$ cat config.mk
export PLATFORM = asap7
export DESIGN_NAME = xadc_pwm_monitor
export DESIGN_NICKNAME = d
export VERILOG_FILES = /design/src/rtl/xadc_mon_pkg.sv /design/src/rtl/xadc_pwm_monitor_pwm_gen.sv /design/src/rtl/xadc_pwm_monitor.sv
export SDC_FILE = /design/constraint.sdc
export NUM_CORES = 1
export LEC_CHECK = 0
export BUFFER_PORTS_ARGS = -buffer_cell BUFx2_ASAP7_75t_R
export CAP_MARGIN = 10
export CORE_MARGIN = 1
export CORE_UTILIZATION = 46
export CORNER = BC
export DETAILED_ROUTE_END_ITERATION = 10
export PLACE_DENSITY = 0.75
export SYNTH_ARGS = -nofsm -noshare
export SYNTH_HDL_FRONTEND = slang
export SYNTH_SLANG_ARGS = --single-unit
$ cat constraint.sdc
# times in ps, capacitances in fF
create_clock -name clk -period 240 [get_ports clk]
set_input_delay 24 -clock clk [delete_from_list [all_inputs] [get_ports clk]]
set_output_delay 24 -clock clk [all_outputs]
set_load 0.5 [all_outputs]
$ cat src/rtl/xadc_mon_pkg.sv
// Shared types and constants for the XADC PWM monitor.
// Holds the DRP bus widths, the default auxiliary-channel DRP addresses
// and the sequencer state encoding used by xadc_pwm_monitor.
package xadc_mon_pkg;

  localparam int DRP_ADDR_W = 7;
  localparam int DRP_DATA_W = 16;

  // Default auxiliary-channel DRP status register addresses
  localparam logic [DRP_ADDR_W-1:0] AUX_ADDR_CH0 = 7'h1E;
  localparam logic [DRP_ADDR_W-1:0] AUX_ADDR_CH1 = 7'h17;
  localparam logic [DRP_ADDR_W-1:0] AUX_ADDR_CH2 = 7'h1F;
  localparam logic [DRP_ADDR_W-1:0] AUX_ADDR_CH3 = 7'h16;

  // Packed address table, channel 0 in the least significant bits
  localparam logic [4*DRP_ADDR_W-1:0] DEFAULT_CH_ADDR =
    {AUX_ADDR_CH3, AUX_ADDR_CH2, AUX_ADDR_CH1, AUX_ADDR_CH0};

  typedef enum logic [1:0] {
    ST_IDLE,
    ST_REQ,
    ST_WAIT
  } mon_state_t;

endpackage

$ cat src/rtl/xadc_pwm_monitor_pwm_gen.sv
// pwm_gen: one LED channel of the monitor.
// The duty value is only taken from the sample at counter zero so a new
// sample never changes the pulse width in the middle of a PWM period.
module pwm_gen
  import xadc_mon_pkg::*;
#(
  parameter int PWM_W = 8
) (
  input  logic             clk,
  input  logic             rst,
  input  logic [PWM_W-1:0] i_cnt,
  input  logic [PWM_W-1:0] i_sample,
  output logic             o_led
);

  logic [PWM_W-1:0] r_duty;

  // Latch the new duty at the start of each PWM period
  always_ff @(posedge clk) begin
    if (rst) begin
      r_duty <= '0;
    end else if (i_cnt == '0) begin
      r_duty <= i_sample;
    end
  end

  assign o_led = (i_cnt < r_duty);

endmodule

$ cat src/rtl/xadc_pwm_monitor.sv
// xadc_pwm_monitor: sequences DRP reads of the XADC auxiliary channels on
// every end-of-conversion, keeps the top PWM_W bits of each result and
// drives one PWM LED per channel from the stored value.
// Optional feature: define XADC_MON_AVG_EN to average four samples per
// channel before a stored value (and sample_valid) is updated.
module xadc_pwm_monitor
  import xadc_mon_pkg::*;
#(
  parameter int NUM_CH  = 4,
  parameter int PWM_W   = 8,
  parameter int TIMEOUT = 255,
  parameter logic [DRP_ADDR_W*NUM_CH-1:0] CH_ADDR = DEFAULT_CH_ADDR
) (
  input  logic                    clk,
  input  logic                    rst,
  input  logic                    eoc,
  output logic                    drp_den,
  output logic                    drp_dwe,
  output logic [DRP_ADDR_W-1:0]   drp_daddr,
  output logic [DRP_DATA_W-1:0]   drp_di,
  input  logic [DRP_DATA_W-1:0]   drp_do,
  input  logic                    drp_drdy,
  output logic [NUM_CH-1:0]       led,
  output logic [NUM_CH*PWM_W-1:0] data,
  output logic                    sample_valid,
  output logic [3:0]              sample_ch,
  output logic                    err
);

  localparam int TMR_W = 10;
  localparam logic [TMR_W-1:0] TMR_LAST = TMR_W'(TIMEOUT - 1);
  localparam logic [3:0]       IDX_LAST = 4'(NUM_CH - 1);

  mon_state_t                r_state;
  logic [3:0]                r_idx;
  logic [TMR_W-1:0]          r_waitCnt;
  logic                      r_den;
  logic [DRP_ADDR_W-1:0]     r_daddr;
  logic [NUM_CH*PWM_W-1:0]   r_data;
  logic                      r_sampleValid;
  logic [3:0]                r_sampleCh;
  logic                      r_err;
  logic [PWM_W-1:0]          r_pwmCnt;

  logic [PWM_W-1:0]          w_sample;
  logic [3:0]                w_idxNext;
  logic                      w_unusedDoBits;

  assign w_sample       = drp_do[DRP_DATA_W-1 -: PWM_W];
  assign w_unusedDoBits = ^drp_do[DRP_DATA_W-PWM_W-1:0];
  assign w_idxNext      = (r_idx == IDX_LAST) ? 4'd0 : r_idx + 4'd1;

`ifdef XADC_MON_AVG_EN
  logic [NUM_CH*(PWM_W+2)-1:0] r_acc;
  logic [NUM_CH*2-1:0]         r_avgCnt;
  logic [PWM_W+1:0]            w_accCur;
  logic [PWM_W+1:0]            w_accSum;
  logic [1:0]                  w_avgCntCur;

  assign w_accCur    = r_acc[(PWM_W+2)*int'(r_idx) +: (PWM_W+2)];
  assign w_accSum    = w_accCur + {2'b00, w_sample};
  assign w_avgCntCur = r_avgCnt[2*int'(r_idx) +: 2];
`endif

  // Read sequencer: eoc -> one-cycle den -> wait for drdy or time out
  always_ff @(posedge clk) begin
    if (rst) begin
      r_state       <= ST_IDLE;
      r_idx         <= '0;
      r_waitCnt     <= '0;
      r_den         <= 1'b0;
      r_daddr       <= '0;
      r_data        <= '0;
      r_sampleValid <= 1'b0;
      r_sampleCh    <= '0;
      r_err         <= 1'b0;
`ifdef XADC_MON_AVG_EN
      r_acc         <= '0;
      r_avgCnt      <= '0;
`endif
    end else begin
      r_sampleValid <= 1'b0;
      case (r_state)
        ST_IDLE: begin
          if (eoc) begin
            r_den   <= 1'b1;
            r_daddr <= CH_ADDR[DRP_ADDR_W*int'(r_idx) +: DRP_ADDR_W];
            r_state <= ST_REQ;
          end
        end
        ST_REQ: begin
          r_den     <= 1'b0;
          r_waitCnt <= '0;
          r_state   <= ST_WAIT;
        end
        ST_WAIT: begin
          if (drp_drdy) begin
`ifdef XADC_MON_AVG_EN
            if (w_avgCntCur == 2'd3) begin
              r_data[PWM_W*int'(r_idx) +: PWM_W]          <= w_accSum[PWM_W+1:2];
              r_acc[(PWM_W+2)*int'(r_idx) +: (PWM_W+2)]   <= '0;
              r_sampleValid                               <= 1'b1;
              r_sampleCh                                  <= r_idx;
            end else begin
              r_acc[(PWM_W+2)*int'(r_idx) +: (PWM_W+2)]   <= w_accSum;
            end
            r_avgCnt[2*int'(r_idx) +: 2] <= w_avgCntCur + 2'd1;
`else
            r_data[PWM_W*int'(r_idx) +: PWM_W] <= w_sample;
            r_sampleValid                      <= 1'b1;
            r_sampleCh                         <= r_idx;
`endif
            r_idx   <= w_idxNext;
            r_state <= ST_IDLE;
          end else if (r_waitCnt == TMR_LAST) begin
            r_err   <= 1'b1;
            r_idx   <= w_idxNext;
            r_state <= ST_IDLE;
          end else begin
            r_waitCnt <= r_waitCnt + TMR_W'(1);
          end
        end
        default: begin
          r_den   <= 1'b0;
          r_state <= ST_IDLE;
        end
      endcase
    end
  end

  // Free-running PWM period counter shared by all LED channels
  always_ff @(posedge clk) begin
    if (rst) begin
      r_pwmCnt <= '0;
    end else begin
      r_pwmCnt <= r_pwmCnt + PWM_W'(1);
    end
  end

  genvar g;
  generate
    for (g = 0; g < NUM_CH; g++) begin : g_pwm
      pwm_gen #(
        .PWM_W(PWM_W)
      ) u_pwm (
        .clk      (clk),
        .rst      (rst),
        .i_cnt    (r_pwmCnt),
        .i_sample (r_data[g*PWM_W +: PWM_W]),
        .o_led    (led[g])
      );
    end
  endgenerate

  assign drp_den      = r_den;
  assign drp_dwe      = 1'b0;
  assign drp_daddr    = r_daddr;
  assign drp_di       = '0;
  assign data         = r_data;
  assign sample_valid = r_sampleValid;
  assign sample_ch    = r_sampleCh;
  assign err          = r_err;

endmodule
# Word-level counts from Yosys, hierarchy flattened
# Index checks and enable logic that the tools add are counted.
# Widths: inputs -> output; s select.
dict set report totals {
  ff_bits 102
  latchBits 0
  mem_bits_rw 0
  romBits 0
  inputBits 20
  mem_count 0
}
dict set report op_classes {
  addsub 4
  n_mul 1
  n_div 0
  n_lt_le_gt_ge 4
  eq_ne 8
  n_shift 3
  mux 14
  bitwise 2
  n_reduce_logical 12
}
# op n
set ops {}
lappend ops {{$neg 7->33} 1}
lappend ops {{$shift 8x33->32 const A} 1}
lappend ops {{$shiftx 8x33->32} 1}
lappend ops {{$bwmux 32} 1}
lappend ops {{$lt 8x8->1} 4}
lappend ops {{$shiftx 28x8->7 const A} 1}
lappend ops {{$mux 10} 2}
lappend ops {{$pmux 10 s2} 1}
lappend ops {{$mux 4} 3}
lappend ops {{$add 10x1->10 const B} 1}
lappend ops {{$eq 10x8->1 const B} 1}
lappend ops {{$reduce_and 2->1} 5}
lappend ops {{$add 8x1->8 const B} 1}
lappend ops {{$logic_not 8->1} 1}
lappend ops {{$mul 3x4->7 const A} 1}
lappend ops {{$mux 2} 3}
lappend ops {{$ne 2x2->1 const B} 3}
lappend ops {{$pmux 2 s3} 1}
lappend ops {{$reduce_and 3->1} 2}
lappend ops {{$add 4x1->4 const B} 1}
lappend ops {{$eq 4x2->1 const B} 1}
lappend ops {{$reduce_bool 2->1} 2}
lappend ops {{$ne 3x3->1 const B} 1}
lappend ops {{$eq 2x1->1 const B} 1}
lappend ops {{6 further kinds} 8}

# Depth between registers and ports, before layout
# Gate-level depths: netlist of run 1.
dict set report depth {
  depth_word 4
  ltp_mapped 8
  depth_no_buf 5
}

# Hierarchy
# From an unflattened synthesis of run 1, not the netlist that was laid out.
dict set report unflattened {
  cells_unflattened 554
  hier_area_um2 72.098
}
# module n_inst cells_each area_per_inst_um2 seq_area_each_um2
set modules_own_cells {}
lappend modules_own_cells {xadc_pwm_monitor 1 366 45.154 19.246}
lappend modules_own_cells {pwm_gen 4 47 6.736 2.333}

# Least setup slack after synthesis of run 1
# No wires, ideal clock.
dict set report synth_path {
  path_type {reg2reg}
  start {register r_state[0]}
  end {register r_data[14] (netlist: data[14])}
  t_arrival_ps 195.0
  setup_slack_ps 29.8
  stages_incl_launch_ff 9
  path_buffers 3
  synth_period_minus_slack_ps 210.2
  path_cell_list {DFFHQNx1 INVx3 OR3x1 BUFx3 OR4x1 BUFx3 BUFx4f NAND2x1 OA211x2}
}
dict set report synth_via {
  elab_chain_len 2
}
# item line_no
set synth_rtl {}
lappend synth_rtl {{start, declared} xadc_pwm_monitor.sv:34} ;# mon_state_t r_state;
lappend synth_rtl {{start signal, assigned} xadc_pwm_monitor.sv:68} ;# r_state <= ST_IDLE;
lappend synth_rtl {{start signal, assigned} xadc_pwm_monitor.sv:88} ;# r_state <= ST_REQ;
lappend synth_rtl {{start signal, assigned} xadc_pwm_monitor.sv:94} ;# r_state <= ST_WAIT;
lappend synth_rtl {{$eq 2x2->1} xadc_pwm_monitor.sv:83} ;# case (r_state)
lappend synth_rtl {{$reduce_and 2->1 (no line)} --}
lappend synth_rtl {{end signal, assigned by index} xadc_pwm_monitor.sv:109} ;# r_data[PWM_W*int'(r_idx) +: PWM_W] <= w_sample;
lappend synth_rtl {{end, declared} xadc_pwm_monitor.sv:39} ;# logic [NUM_CH*PWM_W-1:0] r_data;
# Every way passes these cells.
# A chain may end at the register's enable or synchronous reset.

# Final worst setup path of run 1
dict set report layout_path {
  start {register r_pwmCnt[1]}
  end {output port led[1]}
}
dict set report layout_via {
  elab_chain_len 1
}
# item line_no
set layout_rtl {}
lappend layout_rtl {{start, declared} xadc_pwm_monitor.sv:43} ;# logic [PWM_W-1:0] r_pwmCnt;
lappend layout_rtl {{start signal, assigned} xadc_pwm_monitor.sv:136} ;# r_pwmCnt <= r_pwmCnt + PWM_W'(1);
lappend layout_rtl {{$lt 8x8->1} xadc_pwm_monitor_pwm_gen.sv:27} ;# assign o_led = (i_cnt < r_duty);
lappend layout_rtl {{end, declared} xadc_pwm_monitor.sv:23} ;# output logic [NUM_CH-1:0] led,
# Every way passes these cells.

==> impl_results.md, run 1 <==
- Fraction of power consumed by sequential logic: 0.510
- Routed wl M4: 114 um
- Pin count of the biggest net entering global routing: 82
- Vias in the first global route: roughly 4600
- # IOs: between 80 and 90
- Sequential share of the synthesized area: 0.408
- Arr. time, crit path: 216 ps
- Synth top area share: 0.408
- Dpl cells: 680
- Die Width: around 14 um
- Share of layout cells above drive strength 1: 0.398
- Failing checks: setup timing
- Pre-antenna DRT Iters: 4
- Area grow syn2layout: 11.0%
- Die area: ~200 um2
- Pint: 1.00 mW
- Port-buffer cells: 59
- Worst-path cell chain: AO22x1, AO22x1, OA211x2, OA33x2, BUFx3
- M2 WL: 501 um
- Hold Path Stages: 3
- Max Fclk: 4.16 GHz
- Clock Skews: 3.48 ps
- Routed WL per cell: between 1.5 and 2 um
- CTS tree: done
- Post-Syn Area: 70.1 um2
- Synth area leader: DFFHQNx1
- Crit Path Category: reg2out
- Clk pin slew, worst setup/hold paths: ~23 ps
- Clock Latency Late Sink: around 49 ps
- Final wirelength: 1340 um
- Power Density: 17100 mW/mm2
- RSZ-0062 raised after global routing: yes
- Peak VDD IR: about 4.5 mV
- Overall Global Routing Usage: 0.0802
- Area of the multi-input gates: 32.6 um2
- Setup WS pre-CTS: 28.2 ps
- Least-Margin Pin Slew: 85.7 ps
- Crit-path max cell delay: 57 ps
- Switching Fraction: 0.250
- Syn Inst Count: between 500 and 600
- Diodes inserted: 0
- Period utilisation layout: 1.00
- Via count: 4914
- Die Y-Extent: 14.3 um
- Routability cong.: 0.567
- Drt drc: 0
- Clock power share: 0.325
- First-pass GRT wire length: 2180 um
- Hold Crit Class: in2reg
- Critical path peak fanout: 8
- Max-Cap Viols: 0
- Final net count: between 600 and 700
- Yosys reg bits: 98
- Post-Layout Cell Count: 713
- Clock buffer depth: 2
- Core ar.: 150 um2
- Critical path capture point type: output pin
- Slew headroom: 0.732
- P_sw: 0.333 mW
- CP startpoint kind: flip-flop
- Crit path max-delay cell type: DFFHQNx2
- Remaining global-route overflow: 0
- Clk sink count: 98
- CTS root buffer: BUFx4
- CTS Buf Count: 9
- Register area: 28.7 um2
- WL M3: 684 um
- Initial core utilization: 0.468
- Distinct cell type count after synthesis: 33
- Dpl hpwl: 975 um
- Tmin final: 240 ps
- Site Rows: 45
- Mean Syn Cell Area: 0.124 um2
- Final worst slack: -0.422 ps
- First DRT Iteration DRCs: 135
- Crit path top cell by count: AO22x1
- Vias per Instance: 6.89
- H-tree levels: 3
- Pins Over Slew Limit: 0
- Final hold violation count: 0
- Detail Route Antenna Nets: 0
- Post-layout util: 0.520
- Yosys warning count: 1
- Worst r2r path cells: 5
- Leak: 51.2 nW
- Finish-stage setup viols: 1
- FILL cells: 716
- Top area cells in the synthesized netlist: DFFHQNx1, OA211x2, NAND2x1
- Total power: between 1 and 1.5 mW
- Critical Path RT: 216 ps
- Outcome: finished, violations left
- Comb power frac: 0.165
==> cell families (layout without fill, tap and decap cells) <==
logic type,count (synthesis),in the layout,share of synthesized area
compound gates,165,165,0.264
buf+inv,155,195,0.126
simple gates,129,129,0.164
flops,98,98,0.408
xor+xnor,13,13,0.0298
fa+ha+maj,4,4,0.00749
other cells,1,19,0.000624
==> per-stage QoR <==
stage	area [um2]	hold slack (ps)	setup TNS (ps)
finish	77.8	4.79	-0.422
global route	77.8	3.12	-13.0
CTS	77.3	3.02	-2.50
detailed placement	74.0	38.5	0
global placement	74.0	37.4	0
floorplan	70.8	35.1	0
==> power groups by stage <==
| stage | Combinational [mW] | Clock (mW) | Sequential (mW) |
|---|---|---|---|
| 5_1_grt | 0.232 | 0.453 | 0.683 |
| 3_5_place_dp | 0.209 | 0 | 0.706 |
| 3_3_place_gp | 0.207 | 0 | 0.705 |
| 4_1_cts | 0.216 | 0.436 | 0.681 |
| 2_1_floorplan | 0.199 | 0 | 0.699 |
| 6_report | 0.220 | 0.433 | 0.681 |
==> synth_stat cells <==
library cell	number
DFFHQNx1	98
INVx1	90
OA211x2	74
BUFx2	56
NAND2x1	52
AO21x1	42
AND2x2	18
AND3x1	16
NOR2x1	13
OA21x2	13
OR3x1	12
AO22x1	8
OAI21x1	8
XOR2x2	8
OR2x2	7
AOI22x1	6
BUFx3	6
OR4x1	6
XNOR2x2	5
MAJx2	4
AND4x1	3
AO221x1	3
AO222x2	3
AOI21x1	3
AOI211x1	2
BUFx4f	2
AND3x2	1
AO21x2	1
AO32x1	1
INVx3	1
OA33x2	1
OR5x1	1
TIELOx1	1
==> registers in the layout, indices dropped and copies added, names as in the netlist, 2 cells and up <==
| register | cells |
|---|---|
| data | 32 |
| drp_daddr | 3 |
| g_pwm.u_pwm.r_duty | 32 |
| r_idx | 4 |
| r_pwmCnt | 8 |
| r_state | 2 |
| r_waitCnt | 10 |
| sample_ch | 4 |
==> cells in the final DEF (no fill, tap or decap), types with 3 or more instances in the layout <==
master    instances
OR3x1            12
AOI22x1           6
AOI21x1           3
OR2x2             7
DFFHQNx2          7
OA211x2          74
INVx1            89
BUFx3            21
AO21x1           42
XNOR2x2           5
DFFHQNx1         91
OR4x1             6
OA21x2           13
AO222x2           3
MAJx2             4
AND3x1           16
AND4x1            3
NAND2x1          52
XOR2x2            8
OAI21x1           8
INVx3             4
BUFx4             9
NOR2x1           13
AND2x2           18
BUFx2            66
AO22x1            8
TIELOx1          19
AO221x1           3
==> metal layers <==
metal,vias to the layer above,track usage,part of all wire
M7,-,0,0
M1,1958,-,-
M4,56,0.0211,0.085
M5,0,0.0238,0.028
M2,2623,0.180,0.37
M3,277,0.164,0.51
M6,0,0,0
==> area by class of cell <==
class / count / area share
clock buffer: 14 / 0.0259
timing repair buffer: 88 / 0.0883
multi-input combinational: 311 / 0.419
clock inverter: 2 / 0.00187
tie: 19 / 0.0107
tap: 90 / 0.0337
inverter: 91 / 0.0519
sequential: 98 / 0.369
==> worst paths after layout <==
| check | end | slack (ps) | from |
|---|---|---|---|
| worst max-delay path | led[1] | -0.4 | r_pwmCnt[1] |
| worst max register to register | r_idx[3] | 28 | r_waitCnt[5] |
| worst min-delay path | sample_ch[1] | 5 | rst |
| worst min register to register | r_waitCnt[2] | 39 | r_waitCnt[2] |
==> worst max-delay path, delay by kind of cell, from the launching register on <==
| family | cells | cell delay (ps) |
|---|---|---|
| buffers and inverters | 1 | 13 |
| AOI/OAI and AO/OA | 4 | 96 |
| DFF | 1 | 57 |
==> repair_timing <==
action | 4_1_cts | 5_1_grt
setup buffers | 3 | 4
endpoints found under the setup margin | 4 | 4
hold buffers | 10 | 0
pin swaps | 4 | 0
endpoints found under the hold margin | 15 | 0
gates resized for setup | 8 | 5
(Power assumes the default switching activity.)
==> run 2, diff against run 1 <==
clock period = 293 ps   (was 240 ps; I/O delays follow)
==> run 2 against run 1 <==
  * The run now ends clean
  * Sequential power decreased by 18%
  * Utilization decreased by 0.95 points
  * Sequential cell count unchanged
  * Die area unchanged
  * Total power decreased by 18%
  * Register-to-register slack improved by 29 ps
  * Critical path depth increased by 1
  * Global-route usage decreased by 0.13 points
  * Combinational power decreased by 20%
  * Cell count decreased by 2.0%
  * Clock power decreased by 17%
  * Critical path type unchanged
  * Highest routed layer unchanged
==> impl_results.md, run 2 (synthesis results as in run 1) <==
- Outcome: complete, no violations
- Diodes inserted: 0
- CP startpoint kind: flip-flop
- Final net count: 624
- Core ar.: 150 um2
- Finish-stage setup viols: 0
- Dpl hpwl: 982 um
- CTS tree: done
- Die area: 206 um2
- Clk pin slew, worst setup/hold paths: about 22 ps
- Area grow syn2layout: 9.01%
- Remaining global-route overflow: 0
- Most common cell after layout, fill and taps aside: DFFHQNx1
- Clk sink count: between 90 and 100
- Leak: 48.8 nW
- Period utilisation layout: 0.923
- Crit path max-delay cell type: DFFHQNx1
- Worst-path cell chain: INVx1, NAND2x1, AO22x1, OA211x2, OA33x2, BUFx2
- Port-buffer cells: 59
- WL M3: 685 um
- First DRT Iteration DRCs: 175
- Clock power share: 0.328
- Least-Margin Pin Slew: 101 ps
- Peak VDD IR: ~3.8 mV
- Crit-path max cell delay: 61 ps
- Routability cong.: 0.560
- CP delay by family, top: compound AO/OA/AOI/OAI gates
- Slew headroom: 0.685
- Clock Latency Late Sink: 50 ps
- Uppermost layer routed: M5
- Critical path peak fanout: 10
- Crit Path Category: reg2out
- Max-Cap Viols: 0
- Routed wl M4: 109 um
- M2 WL: 522 um
- Detail Route Antenna Nets: 0
- Initial core utilization: 0.468
- Post-CTS Setup Bufs: 0
- Hold_ws: 5.76 ps
- Critical path capture point type: output pin
- Routed WL per cell: 1.94 um
- Overall Global Routing Usage: 0.0789
- Fraction of power consumed by sequential logic: 0.512
- Highest-count cells in the layout ignoring fill and taps: DFFHQNx1, INVx1, OA211x2
- Die Y-Extent: approximately 14 um
- Via count: 4855
- CTS Buf Count: 9
- Buf+Inv Stages, Crit Path: 2
- Comb power frac: 0.160
- Max Fclk: 3.70 GHz
- Pre-antenna DRT Iters: 6
- Power Density: 14300 mW/mm2
- RSZ-0062 raised after global routing: no
- Arr. time, crit path: 241 ps
- Final wirelength: 1350 um
- Switching Fraction: 0.250
- Vias per Instance: ~7
- P_sw: roughly 0.27 mW
- Critical Path RT: 264 ps
- First-pass GRT wire length: 2130 um
- CTS root buffer: BUFx4
- H-tree levels: 3
- Hold Crit Class: in2reg
- Die Width: about 14 um
- Site Rows: 45
- Final hold violation count: 0
- Drt drc: 0
- Vias in the first global route: 4392
- Pin count of the biggest net entering global routing: 78
- Share of layout cells above drive strength 1: 0.371
- Tmin final: 270 ps
- Pint: 0.818 mW
- Clock Skews: slightly above 3 ps
- Clock buffer depth: 2
- Pins Over Slew Limit: 0
- # IOs: 87
- Setup_tns: 0 ps
-- run 2: cell count changes in the layout (fill, tap and decap cells not counted), sizes merged --
cell	delta
BUF	-14
-- run 2: tightest hold or removal path, cell delays in order --
cell and delay, ps:
BUFx2 12, AND3x1 13, AND2x2 14
-- run 2: per-stage QoR --
step	power (mW)	setup slack, ps	std cells	utilization	area (um2)
6_report	1.09	22.7	699	0.511	76.4
5_1_grt	1.11	13.9	699	0.511	76.4
4_1_cts	1.09	21.5	699	0.511	76.4
3_5_place_dp	0.749	56.9	674	0.491	73.5
3_3_place_gp	0.747	59.7	674	0.491	73.5
2_1_floorplan	0.735	82.8	583	-	70.8
-- run 2: timing repair --
action | in CTS | in global routing
hold buffers | 9 | 0
resized for setup | 0 | 0
endpoints found under the hold margin | 14 | 0
-- run 2: worst paths after layout --
check | depth (start not counted) | slack, ps | endpoint | startpoint
max | 6 | 23 | led[1] | r_pwmCnt[1]
min | 3 | 6 | sample_valid | drp_drdy
max reg2reg | 5 | 57 | data[21] | r_state[0]
min reg2reg | 1 | 39 | r_waitCnt[2] | r_waitCnt[2]
-- run 2: cell type report --
| cell class | instances | area [um2] |
|---|---|---|
| Fill cell | 724 | 73.2 |
| Multi-Input combinational cell | 311 | 32.6 |
| Sequential cell | 98 | 28.6 |
| Timing Repair Buffer | 74 | 5.54 |
| Inverter | 91 | 4.01 |
| Tap cell | 90 | 2.62 |
| Clock buffer | 14 | 2.06 |
| Tie cell | 19 | 0.831 |
| Clock inverter | 2 | 0.146 |
-- run 2: per-layer routing --
metal / up-vias / track usage
M1: 1930 / -
M2: 2592 / 0.174
M3: 273 / 0.161
M4: 60 / 0.0236
M5: 0 / 0.0244
M6: 0 / 0
M7: - / 0
-- run 2: power groups by stage --
stage / clock network, mW / registers, mW / logic (mW)
after floorplan: 0 / 0.572 / 0.163
after global placement: 0 / 0.578 / 0.169
after detailed placement: 0 / 0.578 / 0.171
after CTS: 0.358 / 0.558 / 0.174
after global routing: 0.371 / 0.559 / 0.183
final: 0.358 / 0.558 / 0.175
==> run 3, diff against run 2 <==
CAP_MARGIN = not set   (was 10)
RECOVER_POWER = 25   (was not set)
==> run 3 against run 2 <==
  * Sequential cell count stayed put
  * Non-clock buffer count unchanged
  * Cell count unchanged
  * Sequential power hardly changed
  * Register-to-register slack about the same
  * Fmax about the same
  * Clock-buffer cell count did not move
  * Clock skew about the same
  * Sequential share of layout area is essentially flat
  * Design area barely moved
  * Total power about the same
  * Critical endpoint unchanged
==> impl_results.md, run 3 (synthesis results as in run 1) <==
- Outcome: complete, no violations
- FILL cells: slightly above 700
- Post-CTS Setup Bufs: 0
- Vias in the first global route: around 4400
- Tmin final: between 200 and 300 ps
- Crit path max-delay cell type: DFFHQNx1
- Pin count of the biggest net entering global routing: 78
- Period utilisation layout: 0.923
- Power Density: 14300 mW/mm2
- Clock Skews: 3.09 ps
- CTS root buffer: BUFx4
- RSZ-0062 raised after global routing: no
- Final hold violation count: 0
- Overall Global Routing Usage: 0.0789
- Setup WS pre-CTS: 56.9 ps
- Reg-to-reg critical path startpoint: r_state[0]
- Register area: ~29 um2
- Area grow syn2layout: 8.91%
- Clk pin slew, worst setup/hold paths: ~22 ps
- Via count: 4860
- H-tree levels: 3
- Finish-stage setup viols: 0
- Initial core utilization: 0.468
- Critical Path RT: 264 ps
- Slew headroom: 0.431
- Remaining global-route overflow: 0
- Least-Margin Pin Slew: 182 ps
- Clock Latency Late Sink: 50 ps
- Final net count: 624
- Drt drc: 0
- CP startpoint kind: flip-flop
- Routability cong.: 0.560
- Share of layout cells above drive strength 1: 0.371
- Max-Cap Viols: 0
- CTS tree: done
- Crit Path Category: reg2out
- M2 WL: 522 um
- Site Rows: 45
- Die area: approximately 210 um2
- Critical path capture point type: output pin
- Hold Crit Class: in2reg
- Final worst slack: 22.7 ps
- CP startpoint: r_pwmCnt[1]
- Vias per Instance: roughly 7.0
- Die Y-Extent: 14.3 um
- Area of the multi-input gates: 32.6 um2
- Peak VDD IR: 3.80 mV
- Highest-count cells in the layout ignoring fill and taps: DFFHQNx1, INVx1, OA211x2
- Fin area: roughly 76 um2
- Detail Route Antenna Nets: 0
- WL M3: 686 um
- Worst-path cell chain: INVx1, NAND2x1, AO22x1, OA211x2, OA33x2, BUFx2
- Dpl hpwl: ~1000 um
- Crit-path max cell delay: approximately 61 ps
- Routed wl M4: 107 um
- Clock buffer depth: 2
- Buf+Inv Stages, Crit Path: 2
- CP delay by family, top: compound AO/OA/AOI/OAI gates
- Final wirelength: 1350 um
- CTS Buf Count: 9
- Hold_sp: drp_drdy
- Routed WL per cell: around 1.9 um
- Critical path peak fanout: 10
- Leak: 48.7 nW
- Port-buffer cells: between 50 and 60
- Dpl cell area: around 74 um2
- Arr. time, crit path: between 200 and 250 ps
- Setup_tns: 0 ps
- First-pass GRT wire length: about 2100 um
- First DRT Iteration DRCs: roughly 170
- Total power: 1.09 mW
- Die Width: 14.3 um
- Diodes inserted: 0
- Core ar.: ~150 um2
- Clk sink count: 98
- Pre-antenna DRT Iters: 6
- # IOs: 87
- Pins Over Slew Limit: 0
- Most common cell after layout, fill and taps aside: DFFHQNx1
- Max Fclk: 3.70 GHz
==> run 3: final timing paths <==
check	endpoint	slack, ps	depth (start not counted)
worst min-delay path	sample_valid	6	3
worst max-delay path	led[1]	23	6
worst min register to register	r_waitCnt[2]	39	1
worst max register to register	data[21]	57	5
==> run 3: per-layer routing <==
metal	vias up	share of wire	track usage
M7	-	0	0
M6	0	0	0
M5	0	0.028	0.0244
M4	62	0.079	0.0236
M3	272	0.51	0.161
M2	2596	0.39	0.174
M1	1930	-	-
==> run 3: stage by stage <==
stage	util	cells	hold slack, ps
after floorplan	-	583	36.5
after global placement	0.491	674	37.5
after detailed placement	0.491	674	38.0
after CTS	0.511	699	4.72
after global routing	0.510	699	2.82
final	0.510	699	5.75
==> run 3: cell type report <==
class	count	area share
multi-input cells	311	0.427
flip-flops and latches	98	0.375
repair buffers	74	0.0717
inverters	91	0.0526
well taps	90	0.0344
clock buffers	14	0.0269
tie cells	19	0.0109
clock inverters	2	0.00191
==> run 3: power by group <==
group / total (mW) / switching, mW / internal (mW)
Clock: 0.358 / 0.174 / 0.184
Sequential: 0.558 / 0.0211 / 0.537
Combinational: 0.175 / 0.0775 / 0.0972
==> run 3: worst min-delay path, delay by kind of cell <==
kind                   cells  cell delay [ps]
buffers and inverters      1               12
AND/OR/NAND/NOR            2               26
==> run 3: timing repair <==
item | CTS | global route
setup endpoints to repair | 0 | 0
hold buffers | 9 | 0
resized for setup | 0 | 0
hold endpoints to repair | 14 | 0
